==> src/rtl/seg7_scan_n.sv <==
// seg7_scan_n: N-digit multiplexed 7-segment scanner.
// One digit is driven per slot of DIV clocks. A full frame is sampled into
// shadow registers at the frame boundary so the display never tears, then
// decoded with leading-zero blanking, per-digit decimal point and blink.
// seg/an are registered; pin polarity is applied after the registers so that
// reset drives the inactive level without waiting for a clock edge.
module seg7_scan_n #(
    parameter int DIGITS      = 4,
    parameter int DIV         = 1000,
    parameter int BLINK_TICKS = 256,
    parameter int SEG_ACT_LOW = 1,
    parameter int AN_ACT_LOW  = 1
) (
    input  logic                  clk,
    input  logic                  reset,
    input  logic [4*DIGITS-1:0]   di,
    input  logic [DIGITS-1:0]     dp,
    input  logic [DIGITS-1:0]     blink_en,
    input  logic                  lzb,
    output logic [7:0]            seg,
    output logic [DIGITS-1:0]     an,
    output logic                  frame
);

    localparam int PW = (DIV > 1) ? $clog2(DIV) : 1;
    localparam int DW = (DIGITS > 1) ? $clog2(DIGITS) : 1;
    localparam int BW = (BLINK_TICKS > 1) ? $clog2(BLINK_TICKS) : 1;

    logic [PW-1:0]         pre_q;
    logic [DW-1:0]         dig_q;
    logic [BW-1:0]         blk_cnt_q;
    logic                  blk_ph_q;
    logic                  first_q;
    logic [4*DIGITS-1:0]   sh_di;
    logic [DIGITS-1:0]     sh_dp;
    logic [DIGITS-1:0]     sh_blink;
    logic                  sh_lzb;
    logic [7:0]            seg_q;
    logic [DIGITS-1:0]     an_q;
    logic                  frame_q;

    logic                  tick;
    logic                  last_dig;
    logic                  load;
    logic [DIGITS-1:0]     lz_mask;
    logic                  zero_run;
    logic [3:0]            nib;
    logic                  dp_bit;
    logic                  bl_bit;
    logic                  blank_bit;
    logic [6:0]            seg7;
    logic [7:0]            seg_d;
    logic [DIGITS-1:0]     an_d;

    assign tick     = (pre_q == PW'(DIV - 1));
    assign last_dig = (dig_q == DW'(DIGITS - 1));
    // Load once right after reset, then at every wrap back to digit 0.
    assign load     = first_q | (tick & last_dig);

    // Prescaler: free-running 0..DIV-1, tick on the last count.
    always_ff @(posedge clk or posedge reset) begin
        if (reset)      pre_q <= '0;
        else if (tick)  pre_q <= '0;
        else            pre_q <= pre_q + PW'(1);
    end

    // Digit index: advances once per slot and wraps after the last digit.
    always_ff @(posedge clk or posedge reset) begin
        if (reset)          dig_q <= '0;
        else if (tick) begin
            if (last_dig)   dig_q <= '0;
            else            dig_q <= dig_q + DW'(1);
        end
    end

    // Blink timing: count slots, flip the phase every BLINK_TICKS slots.
    always_ff @(posedge clk or posedge reset) begin
        if (reset) begin
            blk_cnt_q <= '0;
            blk_ph_q  <= 1'b0;
        end else if (tick) begin
            if (blk_cnt_q == BW'(BLINK_TICKS - 1)) begin
                blk_cnt_q <= '0;
                blk_ph_q  <= ~blk_ph_q;
            end else begin
                blk_cnt_q <= blk_cnt_q + BW'(1);
            end
        end
    end

    // Shadow frame sample; frame marks the cycle the new sample is live.
    always_ff @(posedge clk or posedge reset) begin
        if (reset) begin
            sh_di    <= '0;
            sh_dp    <= '0;
            sh_blink <= '0;
            sh_lzb   <= 1'b0;
            first_q  <= 1'b1;
            frame_q  <= 1'b0;
        end else begin
            frame_q <= load;
            if (load) begin
                sh_di    <= di;
                sh_dp    <= dp;
                sh_blink <= blink_en;
                sh_lzb   <= lzb;
                first_q  <= 1'b0;
            end
        end
    end

    // Leading-zero mask: digit i>0 blanks when it and all higher nibbles are 0.
    always_comb begin
        zero_run = 1'b1;
        lz_mask  = '0;
        for (int i = DIGITS - 1; i >= 1; i--) begin
            zero_run   = zero_run & (sh_di[4*i +: 4] == 4'h0);
            lz_mask[i] = zero_run & sh_lzb;
        end
    end

    // Pick the current digit's shadow fields and build the one-hot enable.
    always_comb begin
        nib       = 4'h0;
        dp_bit    = 1'b0;
        bl_bit    = 1'b0;
        blank_bit = 1'b0;
        an_d      = '0;
        for (int i = 0; i < DIGITS; i++) begin
            if (dig_q == DW'(i)) begin
                nib       = sh_di[4*i +: 4];
                dp_bit    = sh_dp[i];
                bl_bit    = sh_blink[i];
                blank_bit = lz_mask[i];
                an_d[i]   = 1'b1;
            end
        end
    end

    // Hex to segments, active-high {g,f,e,d,c,b,a}.
    always_comb begin
        case (nib)
            4'h0: seg7 = 7'h3F;
            4'h1: seg7 = 7'h06;
            4'h2: seg7 = 7'h5B;
            4'h3: seg7 = 7'h4F;
            4'h4: seg7 = 7'h66;
            4'h5: seg7 = 7'h6D;
            4'h6: seg7 = 7'h7D;
            4'h7: seg7 = 7'h07;
            4'h8: seg7 = 7'h7F;
            4'h9: seg7 = 7'h6F;
            4'hA: seg7 = 7'h77;
            4'hB: seg7 = 7'h7C;
            4'hC: seg7 = 7'h39;
            4'hD: seg7 = 7'h5E;
            4'hE: seg7 = 7'h79;
            default: seg7 = 7'h71;
        endcase
    end

    // Compose the next pin pattern; nothing is shown until the first sample exists.
    always_comb begin
        seg_d = {dp_bit, (blank_bit ? 7'h00 : seg7)};
        if (bl_bit && blk_ph_q) seg_d = 8'h00;
        if (first_q) begin
            seg_d = 8'h00;
        end
    end

    // Output registers, active-high internally.
    always_ff @(posedge clk or posedge reset) begin
        if (reset) begin
            seg_q <= 8'h00;
            an_q  <= '0;
        end else begin
            seg_q <= seg_d;
            an_q  <= first_q ? '0 : an_d;
        end
    end

    assign seg   = (SEG_ACT_LOW != 0) ? ~seg_q : seg_q;
    assign an    = (AN_ACT_LOW != 0) ? ~an_q : an_q;
    assign frame = frame_q;

endmodule

==> config.mk <==
export PLATFORM = asap7
export DESIGN_NAME = seg7_scan_n
export DESIGN_NICKNAME = d
export VERILOG_FILES = /design/src/rtl/seg7_scan_n.sv
export SDC_FILE = /design/constraint.sdc
export NUM_CORES = 1
export LEC_CHECK = 0
export ABC_AREA = 1
export ABC_CLOCK_PERIOD_IN_PS = 230
export BUFFER_PORTS_ARGS = -buffer_cell BUFx4_ASAP7_75t_R
export CAP_MARGIN = 20
export CORE_MARGIN = 0.5
export CORE_UTILIZATION = 45
export CORNER = BC
export CTS_BUF_LIST = BUFx2_ASAP7_75t_R
export DETAILED_ROUTE_END_ITERATION = 6
export PLACE_DENSITY = 0.64
export SETUP_SLACK_MARGIN = 40.0
export SYNTH_ARGS = -nofsm -noshare
export SYNTH_HDL_FRONTEND = slang
export SYNTH_SLANG_ARGS = --single-unit
==> constraint.sdc <==
# times in ps, capacitances in fF
create_clock -name clk -period 230 [get_ports clk]
set_input_delay 23 -clock clk [delete_from_list [all_inputs] [get_ports clk]]
set_output_delay 23 -clock clk [all_outputs]
set_load 1 [all_outputs]
==> results of run 1 <==
cell usage in the layout, fill, tap and decap left out, types with 7 or more instances in the layout:
cell / Yosys / routed
NAND2x1: 21 / 18
AOI21x1: 12 / 12
NOR2x1: 40 / 34
NOR3x1: 10 / 9
AND2x2: 7 / 7
NAND2x2: 5 / 8
INVx1: 24 / 23
OAI21x1: 71 / 71
BUFx4: 0 / 39
BUFx3: 5 / 33
BUFx6f: 6 / 14
NOR2x2: 3 / 9
AO21x1: 9 / 8
TIEHIx1: 1 / 60
BUFx2: 4 / 62
XOR2x2: 12 / 12
OA21x2: 8 / 8
DFFASRHQNx1: 60 / 60
cell type report:
type                       instances  area (um^2)
inverter                          31        1.633
multi-input combinational        217        25.14
tap                               78        2.274
tie                               61        2.668
sequential                        60        22.74
clock buffer                      11       0.8019
timing repair buffer             142        13.68
clock inverter                     4       0.2479
fill                             576        41.70
what timing repair did:
item	in CTS	in global routing
hold buffers	43	8
pin swaps	14	10
cloned	0	4
endpoints found under the setup margin	41	41
endpoints found under the hold margin	35	8
setup buffers	21	13
gates resized for setup	16	25
where the power goes:
part | switching, mW | total, mW | internal (mW)
registers | 0.0224 | 0.320 | 0.298
clock network | 0.140 | 0.209 | 0.0691
logic | 0.0889 | 0.169 | 0.0797
per-stage QoR:
step	util	power [mW]	setup WS (ps)	hold slack, ps	cell area [um^2]
after floorplan	-	0.4308	40.57	21.03	53.25
after global placement	0.5340	0.4697	20.99	37.92	59.21
final	0.6239	0.6975	26.33	9.628	69.18
after detailed placement	0.5340	0.4705	17.31	38.58	59.21
after CTS	0.5962	0.6963	28.94	0.002595	66.11
after global routing	0.6239	0.7235	21.76	9.623	69.18
cell families after synthesis:
family | count (synthesis)
DFF | 60
other | 2
xor gates and xnor gates | 12
AOI/OAI and AO/OA | 102
buffers and inverters | 47
and+or+nand+nor | 103
state kept, by name, indices dropped and copies added (netlist names):
signal	cells
an_q	4
sh_di	16
first_q	1
sh_dp	4
frame	1
dig_q	2
blk_ph_q	1
sh_lzb	1
sh_blink	4
blk_cnt_q	8
seg_q	8
pre_q	10
routing by layer:
layer / routed length, um / up-vias / track usage
M5: 23 / 0 / 0.02935
M1: - / 1394 / -
M6: 0 / 0 / 0
M4: 56 / 28 / 0.02813
M7: 0 / - / 0
M3: 477 / 133 / 0.1791
M2: 350 / 1955 / 0.1951
cells in the mapped netlist:
library cell / instances
DFFASRHQNx1: 60
OAI22x1: 1
TIELOx1: 1
NOR2x1: 40
OR5x1: 1
NOR3x1: 10
BUFx2: 4
BUFx3: 5
INVx3: 1
BUFx6f: 6
OAI21x1: 71
AND3x1: 5
NAND3x1: 6
NOR2x2: 3
TIEHIx1: 1
OA21x2: 8
AOI21x1: 12
INVx2: 4
OR3x1: 1
OR2x2: 1
INVx1: 24
INVx4: 2
XOR2x2: 12
NOR3x2: 1
AND2x2: 7
NAND2x2: 5
OR4x1: 2
BUFx12f: 1
NAND2x1: 21
AO21x1: 9
AOI211x1: 1
worst reg2reg max path, stage by stage, from the launching register on:
cell and delay, ps:
DFFASRHQNx1 48, BUFx6f 20, NOR2x2 18, INVx4 12, OAI21x1 11, OAI21x1 21
BUFx3 20, OA21x2 19, NOR2x1 12, NOR2x2 8
path summary, 6_finish.rpt:
check                                      endpoint                  from
max                              seg_q[0]$_DFF_PP0_  dig_q[1]$_DFFE_PP0P_
min                        blk_cnt_q[5]$_DFFE_PP0P_                 reset
max reg2reg                      seg_q[0]$_DFF_PP0_  dig_q[1]$_DFFE_PP0P_
min reg2reg                    sh_di[3]$_DFFE_PP0P_  sh_di[3]$_DFFE_PP0P_
max in group asynchronous      sh_di[6]$_DFFE_PP0P_                 reset
min in group clk            sh_blink[1]$_DFFE_PP0P_           blink_en[1]
==> metrics.txt, run 1 <==
clock latency on the worst-skew pair=approximately 46 ps; drt pass-1 iters=3; CP max stage delay=around 48 ps; HPWL Detailed=between 600 and 700 um; Num Clock Sinks=60; CTS tree=built; yosys warns=1; syn_area_per_cell=about 0.16 um^2; layout cell share with drive strength beyond 1=0.4087; full die area=between 100 and 150 um^2; Bufs and invs on worst path=3; Leak=38.36 nW; first-pass GRT wire length=~1500 um; starting density of the core=0.4569; total gr overflow=0; RSZ-0062 raised after global routing=yes; R2R depth=9; FP Rows=39; Worst setup EP type=register; Max-Cap Viols=0; critical path's top delay family=buffers and inverters; adder and majority gate portion of the synthesized area=0; Synth area leader=DFFASRHQNx1; Peak VDD IR=approximately 4 mV; wire length per cell=1.503 um; CTS root buffer=BUFx2; nets@finish=549; IO Port Bufs=39; CTS H-tree depth=3; Slowest-stage cell, CP=DFFASRHQNx1; Post-Syn Area=between 50 and 60 um^2; Placed Instances=500; top post-synthesis cells by area=DFFASRHQNx1 45%, OAI21x1 16%, NOR2x1 6.9%; vias per inst=slightly below 6; status=finished clean; Tcrit/Tclk final=0.8855; Iter 0 DRT Violations=32; Cell Pwr Density=approximately 10000 nW/um^2; Seq cells post-synth=60; fraction of the mapped netlist area in simple logic gates=0.2153; Mapped Cells=about 330; Die W=roughly 12 um; Setup-failing EPs final=0; Worst Path Class, Setup=register to register; n_diodes=0; Startpoint Class=register; fin. max-slew vios=0; Netlist cell types=31; Reg clk slew, reported paths=about 22 ps; register area share after synthesis=0.4489; Worst Path Required=roughly 260 ps; post-synth top area share=0.4489; crit path time final=a little over 200 ps; P&R area growth vs syn=36.55%; Die H=between 10 and 15 um; Crit path arrival time=234 ps; CP Depth=9; final cell count without fillers=a little over 600; CORE AREA=around 110 um^2; Hold Path Class=input pin to async pin; total track usage=0.08779; GP Congestion=a little over 0.5; compound-gate portion of the synthesized area=0.2291; post-route ant nets=0; Fin Clk Skew=approximately 4.2 ps; setup_tns=0 ps; Fmax=a little under 5000 MHz; worst slew pin tran=between 90 and 100 ps; crit path max fanout=7; largest net degree at the start of global routing=33; final wirelength=just over 900 um; Register-to-Register Setup Slack=26 ps; relative slew slack=0.7135; clk buf depth=2; DRC viols=0; crit-path cells=BUFx6f -> NOR2x2 -> INVx4 -> OAI21x1 -> OAI21x1 -> BUFx3 -> OA21x2 -> NOR2x1 -> NOR2x2; I/O pins=40; final count of hold timing violations=0; largest family of logic cells by synthesized area=compound AO/OA/AOI/OAI gates; vias in the first global route=around 3400; XOR/XNOR Fraction of Synth Area=0.03799; Num CTS Buffers=9; routed vias=3510
Note: power is estimated with default switching activity, not from simulation.
==> run 2, diff against run 1 <==
--- a/config.mk
+++ b/config.mk
@@ -15,7 +15,6 @@
 export CTS_BUF_LIST = BUFx2_ASAP7_75t_R
 export DETAILED_ROUTE_END_ITERATION = 6
 export PLACE_DENSITY = 0.64
-export SETUP_SLACK_MARGIN = 40.0
 export SYNTH_ARGS = -nofsm -noshare
 export SYNTH_HDL_FRONTEND = slang
 export SYNTH_SLANG_ARGS = --single-unit
==> run 2 against run 1 <==
  * Total power shrank 0.66%
  * Largest power group unchanged
  * Combinational power shrank 5%
  * Critical path type unchanged
  * Largest cell class unchanged
  * Clock power grew 2%
==> metrics.txt, run 2 (synthesis gave the netlist of run 1 again) <==
status=finished clean; Slowest-stage cell, CP=DFFASRHQNx1; GP Congestion=0.5084; Cell Pwr Density=between 10000 and 15000 nW/um^2; Gate power share=0.231; Flop pwr share=0.461; RSZ-0062 raised after global routing=no; part of the power in the clock network=0.307; total track usage=0.08171; final wirelength=824 um; IO Port Bufs=39; final count of hold timing violations=0; CTS tree=built; CORE AREA=between 100 and 150 um^2; CTS H-tree depth=3; first-pass GRT wire length=roughly 1400 um; nets@finish=about 500; Max-Cap Viols=0; clock latency on the worst-skew pair=between 40 and 50 ps; Fin Clk Skew=~4.7 ps; fin. max-slew vios=0; Top reg by flops=sh_di; commonest non-fill, non-tap cell in the layout=OAI21x1; critical path's top delay family=simple AND/OR/NAND/NOR gates; largest net degree at the start of global routing=30; starting density of the core=0.4569; Iter 0 DRT Violations=47; Die W=about 12 um; Startpoint Class=register; Setup-failing EPs final=0; commonest cells after routing, fill and taps aside=71 x OAI21x1, 61 x BUFx2, 60 x DFFASRHQNx1, 60 x TIEHIx1, 40 x NOR2x1; DRC viols=0; Leak=approximately 31 nW; clk buf depth=2; wire length per cell=between 1 and 1.5 um; Worst Path Class, Setup=register to register; max reg flops=16; vias in the first global route=3152; routed vias=3330; Num Clock Sinks=60; worst slew pin tran=about 66 ps; full die area=between 100 and 150 um^2; M4 wire len=43 um; Tcrit/Tclk final=0.9621; CP max stage delay=around 56 ps; total power=between 600 and 700 uW; Worst Path Required=between 200 and 300 ps; post-route ant nets=0; layout cell share with drive strength beyond 1=0.3367; relative slew slack=0.7933; Die H=approximately 12 um; n_diodes=0; vias per inst=5.863; M3 WL=between 400 and 500 um; P&R area growth vs syn=26.44%; FP Rows=39; NetSw=around 250 uW; Worst setup EP type=register; Peak VDD IR=roughly 3.8 mV; HPWL Detailed=approximately 630 um; crit path time final=~220 ps; switching share of power=0.3665; setup_tns=0 ps; CTS root buffer=BUFx2; Reg clk slew, reported paths=approximately 23 ps; Bufs and invs on worst path=1; fillers=roughly 610; P_int=~440 uW; I/O pins=40; post-CTS sizing=0; total gr overflow=0; Hold Path Class=input pin to async pin; crit-path cells=BUFx6f -> NAND2x2 -> NOR2x1 -> NOR2x1 -> NAND2x2 -> NAND2x1 -> AOI211x1 -> NOR2x2; Num CTS Buffers=9; Fmax=around 4500 MHz; Crit path arrival time=~250 ps; biggest regs=sh_di: 16 flops, pre_q: 10 flops; drt pass-1 iters=2; M2 Routed Length=334 um; crit path max fanout=11
==> run 2: final cells by class <==
class	instances	area, um^2	area share
clock buffers	10	0.7290	0.01138
clock inverters	6	0.3791	0.005917
inverters	31	1.531	0.02390
multi-input cells	217	24.44	0.3814
flip-flops and latches	60	22.74	0.3550
well taps	78	2.274	0.03550
tie cells	61	2.668	0.04165
repair buffers	105	9.302	0.1452
==> run 2: tightest hold or removal path: stages <==
cell and delay (ps):
BUFx2 10, BUFx4 17, INVx1 26
==> run 2: worst paths after layout <==
kind | startpoint | to | slack, ps | cells past startpoint
worst min-delay path | reset | blk_cnt_q[6]$_DFFE_PP0P_ | 4 | 3
worst min register to register | pre_q[0]$_DFF_PP0_ | pre_q[0]$_DFF_PP0_ | 38 | 0
max in group asynchronous | reset | sh_di[4]$_DFFE_PP0P_ | 163 | 4
min in group clk | dp[3] | sh_dp[3]$_DFFE_PP0P_ | 13 | 5
worst max register to register | dig_q[1]$_DFFE_PP0P_ | seg_q[3]$_DFF_PP0_ | 9 | 8
worst max-delay path | dig_q[1]$_DFFE_PP0P_ | seg_q[3]$_DFF_PP0_ | 9 | 8
==> run 2: power by group through the flow <==
stage          registers, mW  clock network [mW]  logic (mW)
5_1_grt                0.321               0.230       0.169
3_5_place_dp           0.329                   0       0.142
6_report               0.320               0.213       0.160
4_1_cts                0.320               0.218       0.157
2_1_floorplan          0.327                   0       0.104
3_3_place_gp           0.329                   0       0.141
==> run 2: metal layers <==
layer / GRT usage / part of all wire / up-vias
M1: - / - / 1322
M2: 0.1892 / 0.41 / 1876
M3: 0.1630 / 0.51 / 101
M4: 0.01806 / 0.052 / 31
M5: 0.03241 / 0.029 / 0
M6: 0 / 0 / 0
M7: 0 / 0 / -
==> run 2: timing repair <==
action                                 in CTS  in global routing
setup buffers                               0                  0
endpoints found under the hold margin      32                 11
hold buffers                               40                 11
==> run 2: stage by stage <==
stage | worst slack (ps) | instance area, um^2 | cells | hold WS (ps) | utilization
5_1_grt | 1.172 | 64.06 | 568 | 1.365 | 0.5778
3_5_place_dp | 13.54 | 59.24 | 501 | 39.24 | 0.5343
3_3_place_gp | 15.86 | 59.24 | 501 | 39.08 | 0.5343
6_report | 8.710 | 64.06 | 568 | 4.416 | 0.5778
4_1_cts | 10.06 | 63.26 | 557 | 0.04589 | 0.5705
2_1_floorplan | 38.81 | 53.25 | 385 | 21.03 | -
